**src/rtl/hilo_divider.sv**
```systemverilog
// Iterative radix-2 restoring divider owning the LO/HI registers.
// Handles DIV/DIVU/DDIV/DDIVU plus MTLO/MTHI writes, one quotient bit per phi2 cycle.
module hilo_divider (
   input  logic        clk,
   input  logic        rstn,
   input  logic        phi2,
   input  logic        go,
   input  logic        dword,
   input  logic        sgn,
   input  logic [63:0] dividend,
   input  logic [63:0] divisor,
   input  logic        wrlo,
   input  logic        wrhi,
   input  logic [63:0] wdata,
   output logic        busy,
   output logic        done,
   output logic [63:0] lo,
   output logic [63:0] hi
);

   typedef enum logic [1:0] {
      ST_IDLE = 2'd0,
      ST_PREP = 2'd1,
      ST_ITER = 2'd2,
      ST_FIX  = 2'd3
   } state_t;

   state_t      r_state;
   state_t      w_state_nxt;
   logic        r_busy;
   logic        r_done;
   logic [5:0]  r_cnt;
   logic [63:0] r_a;
   logic [63:0] r_b;
   logic        r_dword;
   logic        r_sgn;
   logic        r_qneg;
   logic        r_rneg;
   logic        r_dvz;
   logic [64:0] r_rem;
   logic [63:0] r_quo;
   logic [63:0] r_dvs;
   logic [63:0] r_lo;
   logic [63:0] r_hi;

   logic        w_a_neg;
   logic        w_b_neg;
   logic [63:0] w_a_mag;
   logic [63:0] w_b_mag;
   logic [65:0] w_shift;
   logic [65:0] w_diff;
   logic        w_q_bit;
   logic [63:0] w_q_fix;
   logic [63:0] w_r_fix;
   logic [63:0] w_lo_res;
   logic [63:0] w_hi_res;

   // Magnitude of an operand at the active width; 32-bit ops ignore bits [63:32].
   function automatic logic [63:0] f_mag(input logic [63:0] v, input logic dw, input logic sg);
      logic [63:0] m;
      if (dw) begin
         if (sg && v[63]) m = 64'd0 - v;
         else             m = v;
      end else begin
         if (sg && v[31]) m = {32'd0, 32'd0 - v[31:0]};
         else             m = {32'd0, v[31:0]};
      end
      return m;
   endfunction

   // 32-bit results are architecturally sign-extended from bit 31.
   function automatic logic [63:0] f_sext(input logic [63:0] v, input logic dw);
      logic [63:0] s;
      if (dw) s = v;
      else    s = {{32{v[31]}}, v[31:0]};
      return s;
   endfunction

   // Operand preparation, trial subtraction and result fix-up.
   always_comb begin
      w_a_neg  = r_dword ? r_a[63] : r_a[31];
      w_b_neg  = r_dword ? r_b[63] : r_b[31];
      w_a_mag  = f_mag(r_a, r_dword, r_sgn);
      w_b_mag  = f_mag(r_b, r_dword, r_sgn);
      w_shift  = {r_rem, r_quo[63]};
      w_diff   = w_shift - {2'b00, r_dvs};
      w_q_bit  = ~w_diff[65];
      w_q_fix  = r_qneg ? (64'd0 - r_quo) : r_quo;
      w_r_fix  = r_rneg ? (64'd0 - r_rem[63:0]) : r_rem[63:0];
      w_lo_res = f_sext(w_q_fix, r_dword);
      if (r_dvz) begin
         w_hi_res = f_sext(r_a, r_dword);
      end else begin
         w_hi_res = f_sext(w_r_fix, r_dword);
      end
   end

   // Next-state logic.
   always_comb begin
      w_state_nxt = r_state;
      case (r_state)
         ST_IDLE: begin
            if (go) w_state_nxt = ST_PREP;
            else    w_state_nxt = ST_IDLE;
         end
         ST_PREP: w_state_nxt = ST_ITER;
         ST_ITER: begin
            if (r_cnt == 6'd0) w_state_nxt = ST_FIX;
            else               w_state_nxt = ST_ITER;
         end
         ST_FIX:  w_state_nxt = ST_IDLE;
         default: w_state_nxt = ST_IDLE;
      endcase
   end

   // State register with registered busy and single-period done.
   always_ff @(posedge clk or negedge rstn) begin
      if (!rstn) begin
         r_state <= ST_IDLE;
         r_busy  <= 1'b0;
         r_done  <= 1'b0;
      end else if (phi2) begin
         r_state <= w_state_nxt;
         r_busy  <= (w_state_nxt != ST_IDLE);
         r_done  <= (r_state == ST_FIX);
      end
   end

   // Datapath: operand latch, iteration, result write-back and MTLO/MTHI.
   always_ff @(posedge clk or negedge rstn) begin
      if (!rstn) begin
         r_cnt   <= 6'd0;
         r_a     <= 64'd0;
         r_b     <= 64'd0;
         r_dword <= 1'b0;
         r_sgn   <= 1'b0;
         r_qneg  <= 1'b0;
         r_rneg  <= 1'b0;
         r_dvz   <= 1'b0;
         r_rem   <= 65'd0;
         r_quo   <= 64'd0;
         r_dvs   <= 64'd0;
         r_lo    <= 64'd0;
         r_hi    <= 64'd0;
      end else if (phi2) begin
         case (r_state)
            ST_IDLE: begin
               if (go) begin
                  r_a     <= dividend;
                  r_b     <= divisor;
                  r_dword <= dword;
                  r_sgn   <= sgn;
               end else begin
                  if (wrlo) r_lo <= wdata;
                  if (wrhi) r_hi <= wdata;
               end
            end
            ST_PREP: begin
               r_qneg <= r_sgn & (w_a_neg ^ w_b_neg);
               r_rneg <= r_sgn & w_a_neg;
               r_dvs  <= w_b_mag;
               r_dvz  <= (w_b_mag == 64'd0);
               r_rem  <= 65'd0;
               // 32-bit dividends are left-aligned so bit 63 always feeds the remainder.
               r_quo  <= r_dword ? w_a_mag : {w_a_mag[31:0], 32'd0};
               r_cnt  <= r_dword ? 6'd63 : 6'd31;
            end
            ST_ITER: begin
               if (w_q_bit) r_rem <= w_diff[64:0];
               else         r_rem <= w_shift[64:0];
               r_quo <= {r_quo[62:0], w_q_bit};
               r_cnt <= r_cnt - 6'd1;
            end
            ST_FIX: begin
               r_lo <= w_lo_res;
               r_hi <= w_hi_res;
            end
            default: begin
               r_cnt <= 6'd0;
            end
         endcase
      end
   end

   assign busy = r_busy;
   assign done = r_done;
   assign lo   = r_lo;
   assign hi   = r_hi;

endmodule
```
**config.mk**
```make
export PLATFORM = ihp-sg13g2
export DESIGN_NAME = hilo_divider
export DESIGN_NICKNAME = d
export VERILOG_FILES = /design/src/rtl/hilo_divider.sv
export SDC_FILE = /design/constraint.sdc
export NUM_CORES = 1
export LEC_CHECK = 0
export ABC_AREA = 1
export BUFFER_PORTS_ARGS = -buffer_cell sg13g2_buf_4
export CORE_MARGIN = 18
export CORE_UTILIZATION = 35
export DETAILED_ROUTE_END_ITERATION = 10
export MAX_ROUTING_LAYER = Metal4
export PLACE_DENSITY = 0.51
export SYNTH_ARGS = -nofsm -noshare
export SYNTH_HDL_FRONTEND = slang
export SYNTH_SLANG_ARGS = --single-unit
```
**constraint.sdc**
```tcl
create_clock -name clk -period 4.8 [get_ports clk]
set_clock_uncertainty 0.15 [all_clocks]
set_input_delay 0.96 -clock clk [delete_from_list [all_inputs] [get_ports clk]]
set_output_delay 0.96 -clock clk [all_outputs]
set_load 0.1 [all_outputs]
```
# Word-level counts from Yosys, hierarchy flattened
# Cells that the tools add are included.
[totals]
wordCells = 78
out_inout_bits = 130
ff_bits = 464
input_bits = 200
[classes]
bitwise = 4
eq_ne = 6
addsub = 8
reduce_logical = 15
n_mux = 29
[ops]
columns = ["op", "n"]
rows = [
  ["64-bit 2-to-1 mux", 15],
  ["64-bit one-hot mux with 2 select lines", 3],
  ["1-bit by 64-bit subtractor with 64-bit output, first input constant", 4],
  ["65-bit one-hot mux with 2 select lines", 1],
  ["66-bit by 64-bit subtractor with 66-bit output", 1],
  ["65-bit 2-to-1 mux", 1],
  ["64-bit zero test", 1],
  ["32-bit 2-to-1 mux", 2],
  ["1-bit by 32-bit subtractor with 32-bit output, first input constant", 2],
  ["6-bit one-hot mux with 2 select lines", 1],
  ["2-bit one-hot mux with 4 select lines", 1],
  ["4-bit AND reduction", 2],
  ["6-bit zero test", 1],
  ["6-bit 2-to-1 mux", 1],
  ["2-bit inequality test, second input constant", 3],
  ["2-bit nonzero test", 3],
  ["6-bit by 1-bit subtractor with 6-bit output, second input constant", 1],
  ["2-bit equality test, second input constant", 2],
  ["1-bit logical AND", 4],
  ["1-bit 2-to-1 mux", 4],
  ["2-bit AND reduction", 2],
  ["3-bit AND reduction", 1],
  ["1-bit bitwise AND", 2],
  ["2-bit by 1-bit equality test with 1-bit output, second input constant", 1],
  ["3 further kinds", 3],
]

# Longest topological paths before layout
# Gate-level depths: netlist of run 1.
[depth]
ltp_word = 5
depth_mapped = 47
mapped_depth_nobuf = 45

# Worst setup path before layout of run 1
# OpenSTA, ideal clock, no wires.
[synth_timing]
path_type = "flip-flop to flip-flop"
start = "register r_a[0]"
end = "register r_quo[62]"
path_buffers = 3
period_less_slack_ns = 3.899
t_required_ns = 4.531
setup_slack_ns = 0.901
arrival_time_ns = 3.630
setup_time_ns = 0.119
path_stages_with_launch = 42
cell_sequence = "dfrbpq_1 > nor2_1 > nand4_1 > buf_4 > nor3_2 > nand3_1 > nor2_2 > nand2_1 > nor2_2 > nand2_1 > nor2_2 > nand2_2 > nor3_2 > nand3_1 > nand2b_1 > nand2b_1 > nor2_2 > nand3_1 > [... 6 more ...] > inv_1 > nor2_2 > nand2_1 > inv_1 > nand2_2 > nor2_2 > nand2_2 > nor2_2 > inv_2 > nor3_2 > buf_4 > nand2_2 > nor2b_1 > nor2_1 > nor2_1 > o21ai_1 > nand2_1 > nand2_1"
[synth_via]
elab_chain_cells = 5
elab_cells_between_ends = 7
cone_classes = "add/sub: 2; mux: 5"
[synth_rtl]
columns = ["item", "line_no", "source"]
rows = [
  ["from (decl)", "33", "logic [63:0] r_a;"],
  ["from (signal assigned)", "149", "r_a <= dividend;"],
  ["1-bit by 64-bit subtractor with 64-bit output / 1-bit by 32-bit subtractor with 32-bit output (equally long branches)", "62, 65", ""],
  ["64-bit 2-to-1 mux / 32-bit 2-to-1 mux (equally long branches)", "62, 65", ""],
  ["64-bit 2-to-1 mux (*)", "61", "if (dw) begin"],
  ["64-bit 2-to-1 mux (*)", "165", "r_quo <= r_dword ? w_a_mag : {w_a_mag[31:0], 32'd0};"],
  ["64-bit one-hot mux with 2 select lines (*)", "146", "case (r_state)"],
  ["to (signal assigned)", "165", ""],
  ["to (signal assigned)", "171", "r_quo <= {r_quo[62:0], w_q_bit};"],
  ["to (decl)", "41", "logic [63:0] r_quo;"],
]
# Mark *: on every way between the ends. The rest lies on a longest branch, timed or not.
# A chain may end at the register's enable or synchronous reset.

# Worst setup path in the final report of run 1
[layout_timing]
start = "register r_rem[1]"
end = "register r_hi[59] (netlist: hi[59])"
[layout_via]
elab_chain_cells = 5
[layout_rtl]
columns = ["item", "line_no", "source"]
rows = [
  ["from (decl)", "40", "logic [64:0] r_rem;"],
  ["from (signal assigned)", "169", "if (w_q_bit) r_rem <= w_diff[64:0];"],
  ["from (signal assigned)", "170", "else r_rem <= w_shift[64:0];"],
  ["1-bit by 64-bit subtractor with 64-bit output", "89", "w_r_fix = r_rneg ? (64'd0 - r_rem[63:0]) : r_rem[63:0];"],
  ["64-bit 2-to-1 mux", "89", ""],
  ["64-bit 2-to-1 mux", "74", "if (dw) s = v;"],
  ["64-bit 2-to-1 mux", "91", "if (r_dvz) begin"],
  ["64-bit one-hot mux with 2 select lines", "146", ""],
  ["to (signal assigned)", "155", "if (wrhi) r_hi <= wdata;"],
  ["to (signal assigned)", "176", "r_hi <= w_hi_res;"],
  ["to (decl)", "44", "logic [63:0] r_hi;"],
]
# No other way between the ends.

==> results of run 1 <==
sequential cells by signal (all words and copies together), names as in the netlist:
name / flops
r_rem: 65
r_cnt: 6
r_b: 64
r_state: 2
lo: 64
r_dvz: 1
r_rneg: 1
busy: 1
r_sgn: 1
r_dword: 1
r_dvs: 64
r_qneg: 1
r_quo: 64
r_a: 64
hi: 64
done: 1
stage by stage:
stage / setup TNS (ns) / total power (uW) / setup WS (ns)
5_1_grt: -0.1250 / 23910 / -0.06860
3_5_place_dp: 0 / 18740 / 0.05242
2_1_floorplan: 0 / 15960 / 0.9013
6_report: 0 / 22510 / 0.2828
4_1_cts: 0 / 22520 / 0.02955
3_3_place_gp: 0 / 18730 / 0.1230
power groups by stage:
stage / Clock (uW) / Sequential (uW) / Combinational (uW)
after floorplan: 0 / 9790 / 6170
after CTS: 3760 / 8760 / 9990
after detailed placement: 0 / 8790 / 9950
after global routing: 3920 / 8930 / 11100
final: 3730 / 8730 / 10000
after global placement: 0 / 8790 / 9940
kinds of logic (layout without fill, tap and decap cells):
| logic type | count (synthesis) | after routing |
|---|---|---|
| DFF | 464 | 464 |
| AOI/OAI and AO/OA | 1176 | 1176 |
| muxes | 52 | 52 |
| buffers and inverters | 860 | 1351 |
| xor gates and xnor gates | 156 | 156 |
| and+or+nand+nor | 1663 | 1663 |
area by class of cell:
| cell class | count | area share |
|---|---|---|
| inverters | 489 | 0.04141 |
| flip-flops and latches | 464 | 0.3485 |
| multi-input cells | 3047 | 0.4292 |
| clock buffers | 81 | 0.05632 |
| repair buffers | 781 | 0.1246 |
timing repair:
item	in CTS	in global routing
setup buffers	0	39
setup endpoints to repair	0	104
resized for setup	0	19
hold buffers	0	0
per-layer routing:
metal	share of wire	up-vias
Metal1	-	15680
Metal2	0.47	13960
Metal3	0.49	727
Metal4	0.039	0
Metal5	0	-
worst min-delay path: stages (launching register included):
cell and delay, ns:
dfrbpq_1 0.17, nand2_1 0.04, o21ai_1 0.04
final timing paths:
path | start | end | slack (ns) | cells past startpoint
max in group asynchronous | rstn | hi[14]$_DFFE_PN0P_ | 2.53 | 6
min in group asynchronous | rstn | hi[56]$_DFFE_PN0P_ | 0.71 | 1
worst min-delay path | hi[41]$_DFFE_PN0P_ | hi[41]$_DFFE_PN0P_ | 0.14 | 2
worst min register to register | hi[41]$_DFFE_PN0P_ | hi[41]$_DFFE_PN0P_ | 0.14 | 2
worst max register to register | r_rem[1]$_DFFE_PN0P_ | hi[59]$_DFFE_PN0P_ | 0.28 | 39
worst max-delay path | r_rem[1]$_DFFE_PN0P_ | hi[59]$_DFFE_PN0P_ | 0.28 | 39
placed cells by master (no fill, tap or decap), types with 13 or more instances in the layout:
cell and n:
nor2_1 371, nand2b_1 57, nand2_2 43, nor2b_1 22
xnor2_1 141, buf_1 433, nand2_1 757, nand4_1 20
mux2_1 52, a21oi_1 508, nand3_1 211, o21ai_1 449
buf_2 15, buf_4 331, nand3b_1 52, nor4_1 13
dfrbpq_1 463, buf_16 81, nor2_2 38, xor2_1 15
nor3_1 41, a22oi_1 170, a21o_1 35, inv_2 22
inv_1 467
==> results.toml, run 1 <==
[pwr]
p_leak_uw = 6.347
switching_power_uw = 9148
vdd_drop_max_mv = 10.85
pwr-share-clk = 0.166
share_comb_of_total_power = 0.446
sw_frac_of_total = 0.4065
internal_power_uw = 13350
power_frac_seq = 0.388
p_per_area_mw_per_mm2 = 345.0

[floorplanning]
ioPinCount = 330
initial_utilization = 0.3537
die_w_um = 440.3
core_area_mm2 = 0.1617
rows = 106
nWellTaps = 0
dieArea_mm2 = 0.1939
die_y_um = 440.3

[yosys]
syn_area_per_cell_um2 = 13.09
synthTopCellsByArea = "dfrbpq_1 40%, nand2_1 9.7%, a21oi_1 8.1%"
synth_top_area_frac = 0.3974
yosys.area_share.simple = 0.2370
synth_xor_area_frac = 0.03959
synthMuxAreaShare = 0.01649
synth-main-ff-cell = "dfrbpq_1"
synth_top_area_cell = "dfrbpq_1"
post-synth-top-count-cell = "nand2_1"
synth_compound_area_frac = 0.1952
ys_seq_area_frac = 0.3974
ys_ff_latch = 464
ys_warn_count = 1
synthTopCellsByCount = "764 x nand2_1, 509 x a21oi_1, 467 x inv_1, 464 x dfrbpq_1, 449 x o21ai_1"
postSynthCellCount = 4371
netlist_area_mm2 = 0.05721
syn-num-nets = 4571
ys_types = 34
synth_comb_area_leader = "simple AND/OR/NAND/NOR gates"

[routing]
wl_metal3_um = 77000
ant_nets = 0
drc_errors = 0
routedWlPerCell_um = 32.12
drt-vias-per-instance = 6.245
via_count = 30370
wl_metal4_um = 6123
drt-metal2-wl_um = 73070
drt_iter0_markers = 1876
dr.pass1.iters = 5
drt_wl_total_um = 156200

[final_layout]
final_util = 0.4033
multi_input_area_mm2 = 0.02800
nFillCells = 10390
antenna_cells = 0
nets = 5058
drive_gt1_frac = 0.1146
seqCellArea_mm2 = 0.02273
postLayoutCellArea_mm2 = 0.06524
area_growth_pct = 14.04
final-instance-count-excl-fill = 4862

[worst_setup_path]
crit_top_cell = "nand2_2"
cp_num_buf_inv = 2
crit_fanout = 6
crit_arrival_ns = 4.62
startpoint_type = "flip-flop"
crit_required_ns = 4.90
critPathCaptureType = "flip-flop"
slowest_stage = "dfrbpq_1"
path_delay_family = "simple AND/OR/NAND/NOR gates"
cp_slowest_stage_delay_ns = 0.22
critPathKind = "flip-flop to flip-flop"

[cts]
htreeDepth = 4
clk_pin_slew_ns = 0.03
cts_max_path_buffers = 3
cts_buffers = 75
cts_tree = "built"
cts.sinks = 464
cts-root-buf = "buf_16"
clk_latency_ns = 0.37

[run_status]
violations = "fanout limit"
status = "complete, but fails checks"

[timing]
tightestPinTransition_ns = 0.8493
min_period_ns = 4.517
rsz0062_at_grt = "yes"
hold_ws_ns = 0.1442
drv_fanout = 1
finalSetupViolCount = 0
fin_crit_sh = 0.9411
maxSlewViolCount = 0
finalHoldViolCount = 0
slew-limit-headroom = 0.6613
fmax_mhz = 221.4

[placement]
gp_congestion = 0.6395
io_buffers = 329
placedCellCount = 4742
dp_hpwl_um = 131000
dpl-instance-area_mm2 = 0.06119

[global_route]
top_usage_layer = "Metal2"
use_metal2 = 0.2305
grt_max_degree = 17
grt_pass1_vias = 30470
antenna_found_initial = 1
grt_util_all_layers = 0.1410
grt_util_metal3 = 0.1817
overflow = 0
grt_pass1_wl_um = 226700
metal4_usage = 0.0005353

[job]
drv_cap = 0

[hold_path]
hp-class = "flip-flop to flip-flop"
No activity file was read; power rests on OpenSTA's default activity.
==> inputs of run 2 (changes only) <==
Settings changed: CORE_UTILIZATION 35 to 49, PLACE_DENSITY 0.51 to 0.68.
Clock period 4.8 ns to 5.5 ns, I/O delays scaled along.
==> run 2 against run 1 <==
  * The flow still finishes with violations (fanout limit)
  * Non-clock buffer count shrank 59
  * Via count down 0.11%
  * Critical path depth down 1
  * Cell area shrank 0.86%
  * Final cell count fell by 1.2%
  * Wire length is 9.1% lower
  * Setup slack better by 0.32 ns
  * Sequential power shrank 13%
  * Total power decreased by 14%
  * Register-to-register slack gained 0.32 ns
==> results.toml, run 2 (same netlist as run 1, synthesis figures left out) <==
[floorplanning]
ioPinCount = 330
rows = 90
die_y_um = 377.7
initial_utilization = 0.4927
nWellTaps = 0
dieArea_mm2 = 0.1427
core_area_mm2 = 0.1161
die_w_um = 377.7

[routing]
ant_nets = 0
drt_iter0_markers = 1867
dr.pass1.iters = 5
drc_errors = 0
routedWlPerCell_um = 29.54
drt_wl_total_um = 141900
via_count = 30330
drt-vias-per-instance = 6.315

[cts]
cts_max_path_buffers = 3
htreeDepth = 4
cts_buffers = 75
cts.sinks = 464
postCtsSetupBuffers = 0
cts_hold_buf = 0
cts_tree = "built"
clk_pin_slew_ns = 0.03
clk_latency_ns = 0.33
cts.repair.resized = 0
cts-root-buf = "buf_16"

[pwr]
p_per_area_mw_per_mm2 = 300.4
p_leak_uw = 3.557
vdd_drop_max_mv = 14.36

[global_route]
grt_util_metal3 = 0.2248
overflow = 0
grt_util_all_layers = 0.1752
grt_pass1_vias = 29690
use_metal2 = 0.2841
grt_pass1_wl_um = 211000
antenna_found_initial = 0
top_usage_layer = "Metal2"
grt_max_degree = 17
metal4_usage = 0.004063

[worst_setup_path]
crit_fanout = 7
r2r-start = "r_a[0]$_DFFE_PN0P_"
crit_top_cell = "nor2_2"
setup.worst_path.start = "r_a[0]$_DFFE_PN0P_"
crit_arrival_ns = 4.97
critPathCaptureType = "flip-flop"
r2r_slack_ns = 0.60
slowest_stage = "nand4_1"
cp_slowest_stage_delay_ns = 0.27
startpoint_type = "flip-flop"
crit_required_ns = 5.57
critPathKind = "flip-flop to flip-flop"

[placement]
gp_congestion = 0.6916
dp_hpwl_um = 117800
placedCellCount = 4722
io_buffers = 329

[hold_path]
hold_start = "hi[54]$_DFFE_PN0P_"
hp-class = "flip-flop to flip-flop"

[run_status]
status = "complete, but fails checks"
violations = "fanout limit"

[final_layout]
antenna_cells = 0
mostFrequentLayoutCell = "nand2_1"
drive_gt1_frac = 0.1089
top_register = "r_rem"
nets = 4999
final-instance-count-excl-fill = 4803
area_growth_pct = 13.05
most-common-layout-cells = "764 x nand2_1, 509 x a21oi_1, 467 x inv_1"
largest_reg_flops = 65

[timing]
min_period_ns = 4.901
tightestPinTransition_ns = 0.7010
drv_fanout = 1
fmax_mhz = 204.0
maxSlewViolCount = 0
fin_crit_sh = 0.8911
finalSetupViolCount = 0
slew-limit-headroom = 0.7204
fin_tns_setup_ns = 0
rsz0062_at_grt = "no"
finalHoldViolCount = 0

[job]
drv_cap = 0
## run 2: changes by cell type in the layout (fill, tap and decap cells not counted), sizes merged
cell,before,now
buf,862,803
## run 2: area by class of cell
class | count | area [um^2]
sequential | 464 | 22730
multi-input combinational | 3047 | 27940
clock buffer | 81 | 3674
timing repair buffer | 722 | 7628
fill | 6686 | 51430
inverter | 489 | 2702
## run 2: worst max-delay path, delay by kind of cell (launching register included)
family | cells | cell delay (ns)
simple gates | 34 | 4.18
buf+inv | 3 | 0.21
flops | 1 | 0.19
compound gates | 1 | 0.05
## run 2: report_power, final
group | total [uW] | internal [uW] | switching [uW]
logic | 8620 | 2790 | 5830
clock network | 3210 | 2140 | 1070
registers | 7600 | 6650 | 949
total | 19400 | 11600 | 7850
## run 2: path summary, 6_finish.rpt
| path | to | cells after the start |
|---|---|---|
| min reg2reg | hi[54]$_DFFE_PN0P_ | 2 |
| max reg2reg | r_quo[62]$_DFFE_PN0P_ | 38 |
| max | r_quo[62]$_DFFE_PN0P_ | 38 |
| max in group asynchronous | hi[55]$_DFFE_PN0P_ | 6 |
| min in group asynchronous | hi[3]$_DFFE_PN0P_ | 1 |
| min | hi[54]$_DFFE_PN0P_ | 2 |
## run 2: layer usage
layer   share of wire  routed length, um
Metal3           0.49              69850
Metal2           0.45              64560
Metal4          0.053               7483
Metal5              0                  0
## run 2: through the flow
| step | hold slack (ns) | utilization | area [um^2] | total power (uW) | worst slack [ns] |
|---|---|---|---|---|---|
| 2_1_floorplan | 0.1187 | - | 57210 | 13930 | 1.601 |
| 3_3_place_gp | 0.1318 | 0.5254 | 61000 | 16040 | 0.8134 |
| 3_5_place_dp | 0.1351 | 0.5254 | 61000 | 16110 | 0.7246 |
| 4_1_cts | 0.1426 | 0.5571 | 64680 | 19360 | 0.7532 |
| 5_1_grt | 0.1584 | 0.5571 | 64680 | 20510 | 0.1151 |
| 6_report | 0.1408 | 0.5571 | 64680 | 19430 | 0.5989 |
==> inputs of run 3 (changes only) <==
Settings changed: CORE_MARGIN 18 to unset.
Clock period 5.5 ns to 5.35 ns, I/O delays scaled along.
==> run 3 against run 2 <==
  * Global-route usage down 0.087 points
  * The flow still finishes with violations (fanout limit)
  * Wire length fell by 1.0%
  * Total power is 2.6% higher
  * Hold slack better by 0.0017 ns
  * Final cell count increased by 0.25%
  * Largest cell class unchanged
  * Highest routed layer unchanged
==> results.toml, run 3 (same netlist as run 1, synthesis figures left out) <==
[cts]
cts.sinks = 464
clk_latency_ns = 0.34
postCtsSetupBuffers = 0
clk_pin_slew_ns = 0.03
cts_hold_buf = 0
cts_buffers = 75
htreeDepth = 4
cts-root-buf = "buf_16"
cts.repair.resized = 0
cts_max_path_buffers = 3
cts_tree = "built"

[floorplanning]
initial_utilization = 0.4927
rows = 90
dieArea_mm2 = 0.1419
core_area_mm2 = 0.1161
ioPinCount = 330
die_y_um = 376.7
nWellTaps = 0
die_w_um = 376.7

[global_route]
grt_pass1_wl_um = 209200
overflow = 0
antenna_found_initial = 0
grt_max_degree = 17
grt_util_all_layers = 0.1743
grt_pass1_vias = 29820

[timing]
fmax_mhz = 207.9
fin_crit_sh = 0.8989
finalSetupViolCount = 0
rsz0062_at_grt = "no"
maxSlewViolCount = 0
drv_fanout = 1
fin_tns_setup_ns = 0
hold_ws_ns = 0.1425
finalHoldViolCount = 0
tightestPinTransition_ns = 0.7506
worst_slack_ns = 0.5408
min_period_ns = 4.809
slew-limit-headroom = 0.7007

[worst_setup_path]
cp_slowest_stage_delay_ns = 0.25
startpoint_type = "flip-flop"
critPathCaptureType = "flip-flop"
crit_top_cell = "nor2_2"
crit_fanout = 7
slowest_stage = "nor3_2"
crit_required_ns = 5.42
crit_arrival_ns = 4.88
critPathKind = "flip-flop to flip-flop"

[final_layout]
drive_gt1_frac = 0.1099
postLayoutCellArea_mm2 = 0.06477
top_register = "r_rem"
largest_reg_flops = 65
area_growth_pct = 13.23
nets = 5011
mostFrequentLayoutCell = "nand2_1"
antenna_cells = 0
most-common-layout-cells = "764 x nand2_1, 509 x a21oi_1, 467 x inv_1"

[pwr]
p_total_uw = 19940
switching_power_uw = 8022
p_per_area_mw_per_mm2 = 307.8
share_comb_of_total_power = 0.443
vdd_drop_max_mv = 20.38
sw_frac_of_total = 0.4024
p_leak_uw = 3.559
pwr-share-clk = 0.165
internal_power_uw = 11910
power_frac_seq = 0.392

[run_status]
violations = "fanout limit"
status = "complete, but fails checks"

[placement]
gp_congestion = 0.7081
dpl-instance-area_mm2 = 0.06105
dp_hpwl_um = 117000
io_buffers = 329
place_worst_setup_slack_ns = 0.6009

[routing]
drt_wl_total_um = 140400
dr.pass1.iters = 8
drt_iter0_markers = 1857
drc_errors = 0
drt-vias-per-instance = 6.234
via_count = 30020
ant_nets = 0
routedWlPerCell_um = 29.16

[job]
drv_cap = 0

[hold_path]
hp-class = "flip-flop to flip-flop"
-- run 3: cell count changes in the layout (fill, tap and decap cells not counted), sizes merged --
cell	change
buf	+12
-- run 3: layout make-up --
cell class,instances,area [um^2]
clock buffers,81,3674
fillers,6686,51330
inverters,489,2702
multi-input cells,3047,27940
flip-flops and latches,464,22730
repair buffers,734,7726
-- run 3: routing by layer --
| layer | wire, um | GRT usage |
|---|---|---|
| Metal2 | 63900 | 0.2800 |
| Metal3 | 68370 | 0.2227 |
| Metal4 | 8156 | 0.007893 |
| Metal5 | 0 | - |
-- run 3: final timing paths --
kind | startpoint | endpoint | slack [ns] | cells past startpoint
min | hi[49]$_DFFE_PN0P_ | hi[49]$_DFFE_PN0P_ | 0.14 | 2
min reg2reg | hi[49]$_DFFE_PN0P_ | hi[49]$_DFFE_PN0P_ | 0.14 | 2
min in group asynchronous | rstn | r_a[42]$_DFFE_PN0P_ | 0.84 | 1
max reg2reg | r_a[0]$_DFFE_PN0P_ | r_quo[62]$_DFFE_PN0P_ | 0.54 | 38
max | r_a[0]$_DFFE_PN0P_ | r_quo[62]$_DFFE_PN0P_ | 0.54 | 38
max in group asynchronous | rstn | r_dvs[16]$_DFFE_PN0P_ | 2.89 | 6
-- run 3: metrics by stage --
stage                       util  std cells
after floorplan                -       4371
after global routing      0.5579       4815
after CTS                 0.5575       4809
final                     0.5579       4815
after detailed placement  0.5258       4728
after global placement    0.5258       4728
-- run 3: power by group through the flow --
| stage | clock [uW] | sequential (uW) | combinational [uW] |
|---|---|---|---|
| global route | 3440 | 7970 | 9660 |
| detailed placement | 0 | 7840 | 8710 |
| global placement | 0 | 7820 | 8630 |
| floorplan | 0 | 8780 | 5530 |
| CTS | 3310 | 7810 | 8750 |
| finish | 3300 | 7810 | 8830 |
-- run 3: worst max-delay path, delay by kind of cell, from the launching register on --
kind / cells / cell delay (ns)
simple gates: 33 / 3.88
buf+inv: 4 / 0.33
flops: 1 / 0.19
compound gates: 1 / 0.12
